## config.mk

```make
export PLATFORM = ihp-sg13g2
export DESIGN_NAME = latch_stage_skid
export DESIGN_NICKNAME = d
export VERILOG_FILES = /design/src/rtl/cpu_latch_pkg.sv /design/src/rtl/latch_stat_counter.sv /design/src/rtl/latch_stage_skid.sv
export SDC_FILE = /design/constraint.sdc
export NUM_CORES = 1
export LEC_CHECK = 0
export BUFFER_PORTS_ARGS = -buffer_cell sg13g2_buf_2
export CORE_MARGIN = 20
export CORE_UTILIZATION = 62
export CTS_BUF_LIST = sg13g2_buf_4 sg13g2_buf_8
export DETAILED_ROUTE_END_ITERATION = 6
export PLACE_DENSITY = 0.87
export REMOVE_ABC_BUFFERS = 1
export SYNTH_ARGS = -nofsm -noshare
export SYNTH_HDL_FRONTEND = slang
export SYNTH_SLANG_ARGS = --single-unit
```

## constraint.sdc

```tcl
create_clock -name clock -period 2.9 [get_ports clock]
set_clock_uncertainty 0.05 [all_clocks]
set_input_delay 0.29 -clock clock [delete_from_list [all_inputs] [get_ports clock]]
set_output_delay 0.29 -clock clock [all_outputs]
set_load 0.03 [all_outputs]
```

## src/rtl/cpu_latch_pkg.sv

```systemverilog
// Shared constants for the inter-stage pipeline latches:
// state encoding, default payload widths and small helpers.
package cpu_latch_pkg;

   // Occupancy states of a skid-buffered stage latch
   localparam logic [1:0] STAGE_EMPTY = 2'd0;
   localparam logic [1:0] STAGE_FULL  = 2'd1;
   localparam logic [1:0] STAGE_SKID  = 2'd2;

   // Default register-writeback payload widths
   localparam int REG_ADDR_WIDTH = 5;
   localparam int REG_DATA_WIDTH = 32;

   // Main register holds a payload in FULL and SKID
   function automatic logic stage_main_valid(
      input logic [1:0] st
   );
      return (st == STAGE_FULL) || (st == STAGE_SKID);
   endfunction

   // Skid register holds a payload only in SKID
   function automatic logic stage_skid_valid(
      input logic [1:0] st
   );
      return st == STAGE_SKID;
   endfunction

endpackage

```

## src/rtl/latch_stat_counter.sv

```systemverilog
// 32-bit saturating event counter with synchronous clear.
// Ports: clock, reset (sync, active-high), clear_i, inc_i, count_o.
module latch_stat_counter (
   input  logic        clock,
   input  logic        reset,
   input  logic        clear_i,
   input  logic        inc_i,
   output logic [31:0] count_o
);

   logic [31:0] count_q;
   logic [31:0] count_d;

   always_comb begin
      count_d = count_q;
      if (clear_i) begin
         count_d = '0;
      end else if (inc_i && (count_q != '1)) begin
         count_d = count_q + 32'd1;
      end
   end

   always_ff @(posedge clock) begin
      if (reset) begin
         count_q <= '0;
      end else begin
         count_q <= count_d;
      end
   end

   assign count_o = count_q;

endmodule

```

## src/rtl/latch_stage_skid.sv

```systemverilog
// Inter-stage writeback latch with valid/ready handshake,
// one-entry skid buffer and synchronous flush.
// Ports: clock, reset (sync, active-high), flush,
//   in_valid/in_ready + in_register_write_{enable,address,data},
//   out_valid/out_ready + out_register_write_{enable,address,data}.
// Optional macro LATCH_STAGE_STATS_EN adds saturating
//   stall_cycles / bubble_cycles counters (cleared by reset only).
module latch_stage_skid
   import cpu_latch_pkg::*;
#(
   parameter int ADDR_WIDTH = REG_ADDR_WIDTH,
   parameter int DATA_WIDTH = REG_DATA_WIDTH
) (
   input  logic                  clock,
   input  logic                  reset,
   input  logic                  flush,
   input  logic                  in_valid,
   output logic                  in_ready,
   input  logic                  in_register_write_enable,
   input  logic [ADDR_WIDTH-1:0] in_register_write_address,
   input  logic [DATA_WIDTH-1:0] in_register_write_data,
   output logic                  out_valid,
   input  logic                  out_ready,
   output logic                  out_register_write_enable,
   output logic [ADDR_WIDTH-1:0] out_register_write_address,
   output logic [DATA_WIDTH-1:0] out_register_write_data
`ifdef LATCH_STAGE_STATS_EN
   ,
   output logic [31:0]           stall_cycles,
   output logic [31:0]           bubble_cycles
`endif
);

   logic [1:0]            state_q, state_d;
   logic                  m_en_q, m_en_d;
   logic [ADDR_WIDTH-1:0] m_addr_q, m_addr_d;
   logic [DATA_WIDTH-1:0] m_data_q, m_data_d;
   logic                  s_en_q, s_en_d;
   logic [ADDR_WIDTH-1:0] s_addr_q, s_addr_d;
   logic [DATA_WIDTH-1:0] s_data_q, s_data_d;

   logic m_valid;
   logic s_valid;
   logic in_xfer;
   logic out_xfer;

   assign m_valid = stage_main_valid(state_q);
   assign s_valid = stage_skid_valid(state_q);

   // Ready depends on registered state only, never on out_ready
   assign in_ready = !s_valid && !reset;
   assign in_xfer  = in_valid && in_ready;
   assign out_xfer = m_valid && out_ready;

   always_comb begin
      state_d  = state_q;
      m_en_d   = m_en_q;
      m_addr_d = m_addr_q;
      m_data_d = m_data_q;
      s_en_d   = s_en_q;
      s_addr_d = s_addr_q;
      s_data_d = s_data_q;

      unique case (state_q)
         STAGE_EMPTY: begin
            if (in_xfer) begin
               m_en_d   = in_register_write_enable;
               m_addr_d = in_register_write_address;
               m_data_d = in_register_write_data;
               state_d  = STAGE_FULL;
            end
         end
         STAGE_FULL: begin
            if (in_xfer && out_xfer) begin
               m_en_d   = in_register_write_enable;
               m_addr_d = in_register_write_address;
               m_data_d = in_register_write_data;
            end else if (in_xfer) begin
               // Downstream stalled: park the new entry
               s_en_d   = in_register_write_enable;
               s_addr_d = in_register_write_address;
               s_data_d = in_register_write_data;
               state_d  = STAGE_SKID;
            end else if (out_xfer) begin
               state_d = STAGE_EMPTY;
            end
         end
         STAGE_SKID: begin
            if (out_xfer) begin
               m_en_d   = s_en_q;
               m_addr_d = s_addr_q;
               m_data_d = s_data_q;
               state_d  = STAGE_FULL;
            end
         end
         default: begin
            state_d = STAGE_EMPTY;
         end
      endcase

      // Flush wins over any transfer; payloads left as-is
      if (flush) begin
         state_d = STAGE_EMPTY;
      end
   end

   always_ff @(posedge clock) begin
      if (reset) begin
         state_q  <= STAGE_EMPTY;
         m_en_q   <= 1'b0;
         m_addr_q <= '0;
         m_data_q <= '0;
         s_en_q   <= 1'b0;
         s_addr_q <= '0;
         s_data_q <= '0;
      end else begin
         state_q  <= state_d;
         m_en_q   <= m_en_d;
         m_addr_q <= m_addr_d;
         m_data_q <= m_data_d;
         s_en_q   <= s_en_d;
         s_addr_q <= s_addr_d;
         s_data_q <= s_data_d;
      end
   end

   // Gate with reset so outputs read zero while reset is high,
   // even before the first clock edge clears the state
   assign out_valid = m_valid && !reset;

   assign out_register_write_enable =
      m_en_q && out_valid;
   assign out_register_write_address =
      out_valid ? m_addr_q : '0;
   assign out_register_write_data =
      out_valid ? m_data_q : '0;

`ifdef LATCH_STAGE_STATS_EN
   logic stall_inc;
   logic bubble_inc;

   assign stall_inc  = out_valid && !out_ready;
   assign bubble_inc = !out_valid && out_ready;

   latch_stat_counter u_stall_cnt (
      .clock   (clock),
      .reset   (reset),
      .clear_i (1'b0),
      .inc_i   (stall_inc),
      .count_o (stall_cycles)
   );

   latch_stat_counter u_bubble_cnt (
      .clock   (clock),
      .reset   (reset),
      .clear_i (1'b0),
      .inc_i   (bubble_inc),
      .count_o (bubble_cycles)
   );
`endif

endmodule
```

==> impl_metrics.csv, run 1 <==
group,metric,value,unit
global_route,grt_pass1_vias,3785,
worst_setup_path,crit_path_end_kind,"primary output",
clock_tree,tritoncts,"built",
detailed_routing,vias,3710,
clock_tree,clkTransAtPathRegs,0.03,ns
sta,layout_min_cycle_time,2.129,ns
logic_synthesis,seq_area_frac_synth,48.07,%
run_status,outcome,"finished with violations",
logic_synthesis,synthTopCellsByCount,"dfrbpq_1 (78), nand2_1 (78), a21oi_1 (56)",
pwr,switching_share,15.78,%
clock_tree,cts_buffers,17,
global_route,grt-busiest-layer,"Metal2",
logic_synthesis,yosysTopAreaCellShare,48.07,%
place,dp.cells,657,
pwr,leakage,0.2325,uW
detailed_routing,postRouteAntennaNets,0,
die,ios,83,
worst_setup_path,path_common_cell,"buf_1",
logic_synthesis,synthCells,487,
logic_synthesis,synth_area_leaders,"dfrbpq_1 (48%), mux2_1 (8.9%), nand2_1 (7.1%), a21oi_1 (6.4%), nand2b_1 (4.6%)",
die,rows,29,
place,numPortBuffers,82,
clock_tree,cts_sinks,78,
pwr,p_per_area,248.7,nW/um^2
clock_tree,clockBufferDepth,2,
pwr,pwr-share-comb,7.0,%
sta,slew_headroom,82.98,%
place,placed_area,9114,um^2
worst_setup_path,worst-path-max-fanout,8,
global_route,metal4_usage,0.03883,%
sta,hold_viol,0,
sta,rsz0062_at_grt,"false",
logic_synthesis,synth-compound-area-share,10.48,%
place,place.gp.congestion,0.5113,
final_layout,fillerInstances,553,
global_route,metal2_usage,22.21,%
worst_setup_path,worstPathCellList,"nand2b_1 -> a21oi_2 -> buf_1 -> buf_1 -> buf_1 -> and2_1 -> buf_2",
logic_synthesis,synth.distinct_cells,21,
logic_synthesis,yosysTopAreaCell,"dfrbpq_1",
worst_setup_path,path_class,"reg2out",
sta,worstMarginPinSlew,0.4268,ns
worst_setup_path,max_stage_delay,0.27,ns
sta,whs,0.03485,ns
global_route,antenna_found_initial,0,
clock_tree,cts_htree_levels,4,
global_route,track_usage,8.702,%
clock_tree,cts_resized,0,
clock_tree,clockRootBuffer,"buf_4",
detailed_routing,viasPerCell,5.488,
sta,clock.fmax,469.7,MHz
final_layout,final_cell_area,9517,um^2
logic_synthesis,synth_area,7949,um^2
sta,timing.setup.tns,0,ns
global_route,grt_max_degree,17,
logic_synthesis,synth-main-ff-cell,"dfrbpq_1",
die,start_util,64.28,%
pwr,internal_power,1993,uW
sta,report.final.slew_viol_count,0,
logic_synthesis,muxShareOfSynthArea,8.902,%
detailed_routing,wl_per_cell,21.99,um
clock_tree,postCtsHoldBufs,0,
logic_synthesis,synth-seq-cells,78,
worst_setup_path,arrival,1.79,ns
logic_synthesis,synthSimpleGateAreaFrac,25.54,%
final_layout,area_growth,19.72,%
sta,setup_viol,0,
final_layout,stdcell_count,676,
die,die_x,153.2,um
detailed_routing,drc,0,
final_layout,drive_gt1_share,18.34,%
detailed_routing,drtIter0Drc,216,
detailed_routing,dr.pass1.iters,4,
die,nWellTaps,0,
worst_setup_path,cp_top_family,"buffers and inverters",
hold_path,hp-class,"in2reg",
pwr,p_sw,373.5,uW
run_status,failed_checks,"max-fanout violations",
die,dieArea,23480,um^2
die,die_h,153.2,um
pwr,clock_power_share,28.9,%
logic_synthesis,synth_xor_area_share,0,%
worst_setup_path,cp.required,2.56,ns
logic_synthesis,yosysWarningCount,1,
logic_synthesis,synth_area_per_cell,16.32,um^2
pwr,seqPwrFrac,64.1,%
sta,finalCritPeriodShare,73.42,%
clock_tree,postCtsSetupBuffers,0,
job,max-cap-violations,0,
global_route,globalRoutemetal3Util,13.59,%
detailed_routing,wl,14860,um
worst_setup_path,path_buf_inv,4,
final_layout,final_core_util,76.96,%
worst_setup_path,slowest_stage,"nand2b_1",
global_route,grt_pass1_wl,23460,um
die,core_region_area,12370,um^2
pwr,vdd_drop_max,0.005417,V
final_layout,fin_nets,719,
final_layout,num_antenna_cells,0,
logic_synthesis,synth_comb_area_leader,"simple AND/OR/NAND/NOR gates",
place,dpl.hpwl,11920,um
clock_tree,clkLatencyLatePin,0.33,ns
worst_setup_path,start_kind,"register",
global_route,overflow,0,
sta,drv_fanout,1,
## power groups by stage
| stage | Clock, uW | Sequential (uW) | Combinational (uW) |
|---|---|---|---|
| detailed placement | 0 | 1530 | 162 |
| global placement | 0 | 1530 | 157 |
| CTS | 700 | 1520 | 163 |
| finish | 685 | 1520 | 166 |
| floorplan | 0 | 1530 | 100 |
| global route | 738 | 1520 | 184 |
## per-stage QoR
step           total power [uW]  setup WS (ns)
2_1_floorplan              1627         0.3539
4_1_cts                    2380         0.7564
6_report                   2367         0.7710
3_5_place_dp               1693          1.126
3_3_place_gp               1687          1.210
5_1_grt                    2440         0.6374
## cell families after synthesis
| family | Yosys count |
|---|---|
| multiplexers | 39 |
| flip-flops | 78 |
| other | 1 |
| AO/OA/AOI/OAI | 79 |
| AND/OR/NAND/NOR | 244 |
| buffers and inverters | 46 |
## layout make-up
class                      instances  area [um^2]  area share (%)
tie                               78        566.1           5.949
sequential                        78         3821           40.15
clock buffer                      17        391.9           4.118
timing repair buffer             137         1145           12.03
clock inverter                     2        10.89          0.1144
inverter                           2        10.89          0.1144
multi-input combinational        362         3571           37.52
## sequential cells by signal (all words and copies together) (netlist names)
name	count
m_data_q	32
s_data_q	32
m_addr_q	5
s_addr_q	5
state_q	2
m_en_q	1
s_en_q	1
## cells in the final DEF, fill, tap and decap left out, drive strengths merged, types with 2 or more instances in the layout
cell / netlist / routed
nand2b: 41 / 41
and2: 38 / 38
mux2: 39 / 39
nor3: 42 / 42
nand2: 78 / 78
a21oi: 77 / 77
nor2b: 2 / 2
nor2: 40 / 40
buf: 44 / 154
inv: 2 / 4
nand3b: 3 / 3
tiehi: 1 / 78
dfrbpq: 78 / 78
## routing by layer
layer   up-vias  routed length [um]
Metal3       90                6454
Metal2     1643                7853
Metal1     1969                   -
Metal4        8                 519
Metal5        -                  37
## worst register-to-register path, stage delays in order (launching register included)
cell and delay (ns):
dfrbpq_1 0.25, nand2b_1 0.27, buf_1 0.26, buf_1 0.23, buf_1 0.21, mux2_1 0.18
a21oi_2 0.03, nor3_1 0.11
## worst paths after layout
check | start | to | slack, ns | cells past startpoint
setup / recovery | state_q[1]$_SDFFE_PP0P_ | out_register_write_data[26] | 0.77 | 7
hold / removal | flush | state_q[1]$_SDFFE_PP0P_ | 0.03 | 2
setup reg to reg | state_q[1]$_SDFFE_PP0P_ | m_data_q[29]$_SDFFE_PP0P_ | 1.18 | 7
hold reg to reg | s_data_q[5]$_SDFFE_PP0P_ | s_data_q[5]$_SDFFE_PP0P_ | 0.25 | 2
Note: power is estimated with default switching activity, not from simulation.
==> run 2: changes to the inputs <==
--- a/config.mk
+++ b/config.mk
@@ -7,10 +7,10 @@
 export LEC_CHECK = 0
 export BUFFER_PORTS_ARGS = -buffer_cell sg13g2_buf_2
 export CORE_MARGIN = 20
-export CORE_UTILIZATION = 62
+export CORE_UTILIZATION = 58
 export CTS_BUF_LIST = sg13g2_buf_4 sg13g2_buf_8
 export DETAILED_ROUTE_END_ITERATION = 6
-export PLACE_DENSITY = 0.87
+export PLACE_DENSITY = 0.82
 export REMOVE_ABC_BUFFERS = 1
 export SYNTH_ARGS = -nofsm -noshare
 export SYNTH_HDL_FRONTEND = slang
==> constraint.sdc (replaced) <==
create_clock -name clock -period 2.1 [get_ports clock]
set_clock_uncertainty 0.05 [all_clocks]
set_input_delay 0.21 -clock clock [delete_from_list [all_inputs] [get_ports clock]]
set_output_delay 0.21 -clock clock [all_outputs]
set_load 0.03 [all_outputs]
==> run 2 against run 1 <==
  * The flow still finishes with violations (max-fanout violations)
  * Flip-flop and latch count is the same
  * Design area grew 3.1%
  * Critical path depth shrank 1
  * Global-route usage shrank 0.086 points
  * Combinational power grew 50%
  * Core utilization shrank 2.8 points
  * Cell count grew 3.1%
  * Power grew 39%
  * Largest cell class unchanged
==> impl_metrics.csv, run 2 (synthesis results as in run 1) <==
group,metric,value,unit
run_status,outcome,"finished with violations",
run_status,failed_checks,"max-fanout violations",
detailed_routing,viasPerCell,5.386,
worst_setup_path,cp_top_family,"buffers and inverters",
final_layout,fin_nets,740,
final_layout,drive_gt1_share,17.93,%
final_layout,fillerInstances,594,
worst_setup_path,start_kind,"register",
pwr,p_per_area,336.0,nW/um^2
pwr,leakage,0.2754,uW
clock_tree,cts_buffers,17,
die,die_x,157.1,um
job,max-cap-violations,0,
global_route,overflow,0,
sta,setup_slack,0.3219,ns
detailed_routing,wl_metal2,7872,um
worst_setup_path,cp.depth,6,
global_route,grt_max_degree,17,
clock_tree,clockRootBuffer,"buf_4",
detailed_routing,drtIter0Drc,138,
sta,setup_viol,0,
detailed_routing,postRouteAntennaNets,0,
clock_tree,cts_sinks,78,
clock_tree,postCtsSetupBuffers,0,
worst_setup_path,path_buf_inv,3,
hold_path,whs_path_depth,3,
clock_tree,clkLatencyLatePin,0.33,ns
worst_setup_path,worst-path-max-fanout,8,
clock_tree,clkTransAtPathRegs,0.03,ns
sta,drv_fanout,1,
die,dieArea,24670,um^2
sta,finalCritPeriodShare,84.67,%
global_route,antenna_found_initial,0,
worst_setup_path,crit_path_end_kind,"primary output",
final_layout,final_cell_mix,"buf_2 (83), nand2_1 (78), dfrbpq_1 (78), tiehi (78), buf_1 (59)",
worst_setup_path,cp.required,1.84,ns
final_layout,layout_commonest_cell,"buf_2",
detailed_routing,routed-wl-metal4,395,um
hold_path,hp-class,"in2reg",
worst_setup_path,slowest_stage,"dfrbpq_1",
worst_setup_path,max_stage_delay,0.25,ns
place,dpl.hpwl,11950,um
global_route,grt_pass1_vias,3847,
sta,report.final.slew_viol_count,0,
clock_tree,clockBufferDepth,2,
clock_tree,cts_htree_levels,4,
sta,clock.fmax,562.4,MHz
sta,layout_min_cycle_time,1.778,ns
detailed_routing,drc,0,
worst_setup_path,arrival,1.52,ns
worst_setup_path,path_common_cell,"buf_1",
detailed_routing,wl_per_cell,21.89,um
clock_tree,tritoncts,"built",
worst_setup_path,worstPathCellList,"nand2b_1 -> a21oi_2 -> buf_1 -> buf_1 -> and2_1 -> buf_2",
detailed_routing,dr.pass1.iters,4,
final_layout,area_growth,23.44,%
die,start_util,60.10,%
pwr,vdd_drop_max,0.004070,V
global_route,grt_pass1_wl,24160,um
global_route,track_usage,8.616,%
detailed_routing,metal3WireLength,6988,um
pwr,p_total,3297,uW
worst_setup_path,path_class,"reg2out",
sta,worstMarginPinSlew,0.3384,ns
die,core_region_area,13230,um^2
die,die_h,157.1,um
sta,hold_viol,0,
place,numPortBuffers,82,
detailed_routing,wl,15260,um
final_layout,final_core_util,74.18,%
sta,slew_headroom,86.50,%
place,post-place-ws,0.5242,ns
sta,rsz0062_at_grt,"false",
die,rows,30,
detailed_routing,vias,3754,
final_layout,num_antenna_cells,0,
sta,timing.setup.tns,0,ns
die,nWellTaps,0,
worst_setup_path,reg2regPathDepth,6,
place,place.gp.congestion,0.5079,
final_layout,largestRegisters,"m_data_q (32), s_data_q (32)",
worst_setup_path,ff2ff_setup_slack,0.63,ns
die,ios,83,
## run 2: cell count changes in the layout (fill, tap and decap cells not counted), sizes merged
cell         before  now
buf             154  160
dlygate4sd3       0   15
## run 2: final cells by class
class	instances	area (um^2)	area share, %
Clock buffer	17	391.9	3.994
Clock inverter	2	10.89	0.1109
Inverter	2	10.89	0.1109
Multi-Input combinational cell	362	3571	36.39
Sequential cell	78	3821	38.94
Tie cell	78	566.1	5.769
Timing Repair Buffer	158	1441	14.68
## run 2: path summary, 6_finish.rpt
check	startpoint	endpoint
max	state_q[1]$_SDFFE_PP0P_	out_register_write_data[16]
min	in_register_write_data[1]	s_data_q[1]$_SDFFE_PP0P_
max reg2reg	state_q[1]$_SDFFE_PP0P_	m_addr_q[0]$_SDFFE_PP0P_
min reg2reg	s_data_q[12]$_SDFFE_PP0P_	s_data_q[12]$_SDFFE_PP0P_
## run 2: what timing repair did
action	4_1_cts	5_1_grt
endpoints found under the hold margin	12	4
setup endpoints to repair	0	0
hold buffers	11	4
resized for setup	0	0
## run 2: power by group
part           switching [uW]  internal, uW
logic                     134           115
registers                16.1          2080
clock network             378           576
total                     529          2770
## run 2: metal layers
layer   track usage, %  share of wire (%)  up-vias
Metal2           21.37                 52     1676
Metal1               -                  -     2008
Metal4               0                2.6        0
Metal3           13.93                 46       70
Metal5               0                  0        -
## run 2: worst register-to-register path: cells and delay by family (launching register included)
family | cells | stage delay, ns
buffers and inverters | 2 | 0.46
AND/OR/NAND/NOR | 2 | 0.35
flip-flops | 1 | 0.25
multiplexers | 1 | 0.18
AO/OA/AOI/OAI | 1 | 0.03
## run 2: through the flow
step | hold WS [ns] | area (um^2) | std cells
global route | 0.0003073 | 9812 | 697
floorplan | 0.2127 | 7969 | 520
global placement | 0.2362 | 9165 | 663
finish | 0.01288 | 9812 | 697
detailed placement | 0.2387 | 9165 | 663
CTS | 0.0007922 | 9747 | 693
==> run 3: changes to the inputs <==
--- a/config.mk
+++ b/config.mk
@@ -5,6 +5,7 @@
 export SDC_FILE = /design/constraint.sdc
 export NUM_CORES = 1
 export LEC_CHECK = 0
+export ABC_AREA = 1
 export BUFFER_PORTS_ARGS = -buffer_cell sg13g2_buf_2
 export CORE_MARGIN = 20
 export CORE_UTILIZATION = 58
==> constraint.sdc (replaced) <==
create_clock -name clock -period 1.84 [get_ports clock]
set_clock_uncertainty 0.05 [all_clocks]
set_input_delay 0.184 -clock clock [delete_from_list [all_inputs] [get_ports clock]]
set_output_delay 0.184 -clock clock [all_outputs]
set_load 0.03 [all_outputs]
==> run 3 against run 2 <==
  * The flow still finishes with violations (max-fanout violations)
  * Sequential power rose by 15%
  * Hold slack improved by 0.0062 ns
  * Combinational power increased by 28%
  * Critical endpoint is now out_register_write_data[27]
  * Largest cell class unchanged
==> impl_metrics.csv, run 3 <==
group,metric,value,unit
global_route,grt_max_degree,17,
worst_setup_path,worst-path-max-fanout,8,
logic_synthesis,yosysTopAreaCell,"dfrbpq_1",
clock_tree,cts_sinks,78,
clock_tree,postCtsSetupBuffers,0,
detailed_routing,postRouteAntennaNets,0,
final_layout,fin_nets,813,
die,die_x,155.2,um
worst_setup_path,path_class,"reg2out",
sta,layout_min_cycle_time,1.638,ns
die,ios,83,
logic_synthesis,synth_area_per_cell,13.58,um^2
logic_synthesis,synth-main-ff-cell,"dfrbpq_1",
clock_tree,clkTransAtPathRegs,0.03,ns
place,place.gp.congestion,0.5222,
clock_tree,clockBufferDepth,2,
logic_synthesis,synth_area_leaders,"dfrbpq_1 (50%), a21oi_1 (9.1%), nand2_1 (7.7%), nor2_1 (7.7%), inv_1 (5.7%)",
logic_synthesis,yosysWarningCount,1,
logic_synthesis,yosysTopAreaCellShare,49.62,%
clock_tree,cts_htree_levels,4,
detailed_routing,dr.pass1.iters,4,
die,core_region_area,12580,um^2
sta,finalCritPeriodShare,89.04,%
global_route,overflow,0,
sta,report.final.slew_viol_count,0,
logic_synthesis,synthTopCellsByCount,"nand2_1 (82), nor2_1 (82), inv_1 (81)",
sta,setup_slack,0.2016,ns
global_route,antenna_found_initial,0,
detailed_routing,vias,3882,
worst_setup_path,crit_path_end_kind,"primary output",
job,max-cap-violations,0,
final_layout,fillerInstances,608,
place,post-place-ws,0.3377,ns
logic_synthesis,seq_area_frac_synth,49.62,%
sta,hold_viol,0,
pwr,p_per_area,398.6,nW/um^2
clock_tree,cts_buffers,17,
detailed_routing,wl,14350,um
die,rows,29,
detailed_routing,viasPerCell,5.042,
final_layout,drive_gt1_share,14.55,%
sta,drv_fanout,1,
detailed_routing,drc,0,
global_route,grt_pass1_wl,22760,um
die,die_h,155.2,um
logic_synthesis,synth.distinct_cells,20,
logic_synthesis,synth_area,7700,um^2
die,nWellTaps,0,
sta,clock.fmax,610.4,MHz
detailed_routing,drtIter0Drc,198,
pwr,vdd_drop_max,0.006353,V
clock_tree,clkLatencyLatePin,0.33,ns
hold_path,hp-class,"in2reg",
final_layout,layout_commonest_cell,"buf_2",
sta,worstMarginPinSlew,0.2258,ns
final_layout,final_cell_mix,"buf_2 (89), nor2_1 (82), inv_1 (82), nand2_1 (82)",
place,dpl.hpwl,11660,um
worst_setup_path,cp.required,1.61,ns
logic_synthesis,synthCells,567,
run_status,failed_checks,"max-fanout violations",
die,start_util,61.23,%
final_layout,seq_area,3821,um^2
global_route,grt_pass1_vias,3808,
final_layout,multi_input_area,3025,um^2
logic_synthesis,synth-seq-cells,78,
place,numPortBuffers,82,
final_layout,largestRegisters,"m_data_q (32), s_data_q (32)",
sta,setup_viol,0,
worst_setup_path,arrival,1.40,ns
clock_tree,tritoncts,"built",
detailed_routing,wl_per_cell,18.64,um
final_layout,area_growth,23.92,%
sta,rsz0062_at_grt,"false",
global_route,track_usage,8.245,%
sta,slew_headroom,90.99,%
run_status,outcome,"finished with violations",
worst_setup_path,start_kind,"register",
pwr,p_total,3803,uW
pwr,leakage,0.2350,uW
final_layout,num_antenna_cells,0,
clock_tree,clockRootBuffer,"buf_4",
die,dieArea,24090,um^2
-- run 3: cell type report --
type | instances | share of cell area (%)
clock buffer | 17 | 4.107
sequential | 78 | 40.05
tie | 78 | 5.933
inverter | 82 | 4.716
multi-input combinational | 364 | 31.70
clock inverter | 2 | 0.1141
timing repair buffer | 149 | 13.39
-- run 3: cells by family (layout without fill, tap and decap cells) --
family                    after synthesis  in the layout  synth area share [%]
and+or+nand+nor                       246            246                 25.24
other                                   1             78               0.09425
AOI/OAI and AO/OA                     117            117                 13.85
DFF                                    78             78                 49.62
buffers and inverters                 124            250                 11.00
xor gates and xnor gates                1              1                0.1885
-- run 3: worst paths after layout --
path | from | end | slack, ns | cells past startpoint
max | state_q[0]$_SDFFE_PP0P_ | out_register_write_data[27] | 0.20 | 7
min | in_register_write_data[4] | s_data_q[4]$_SDFFE_PP0P_ | 0.02 | 3
max reg2reg | state_q[0]$_SDFFE_PP0P_ | m_data_q[19]$_SDFFE_PP0P_ | 0.30 | 11
min reg2reg | s_data_q[15]$_SDFFE_PP0P_ | s_data_q[15]$_SDFFE_PP0P_ | 0.24 | 2
-- run 3: worst max-delay path, stage by stage, from the launching register on --
cell and delay (ns):
dfrbpq_1 0.23, xnor2_1 0.14, nor2_1 0.10, inv_2 0.12, buf_2 0.15, buf_1 0.12, nor2_1 0.08, buf_2 0.13
-- run 3: routing by layer --
| metal | track usage [%] | wire length, um | vias up |
|---|---|---|---|
| Metal1 | - | - | 2157 |
| Metal2 | 21.50 | 7790 | 1647 |
| Metal3 | 12.47 | 6172 | 78 |
| Metal4 | 0.1344 | 386 | 0 |
| Metal5 | 0 | 0 | - |
-- run 3: stage by stage --
step	std cells	utilization, %	cell area [um^2]	setup TNS (ns)	hold slack, ns
floorplan	602	-	7860	-30.93	0.2207
global placement	748	72.27	9088	0	0.2289
detailed placement	748	72.27	9088	0	0.2339
CTS	769	75.73	9524	0	0.001489
global route	770	75.88	9542	0	0.001688
finish	770	75.88	9542	0	0.01905
-- run 3: power breakdown --
part	switching, uW	internal (uW)
Sequential	11.9	2390
Combinational	178	139
Clock	426	657
-- run 3: timing repair --
item | CTS | global route
setup endpoints to repair | 0 | 1
gates resized for setup | 0 | 1
hold endpoints to repair | 3 | 1
hold buffers | 2 | 1
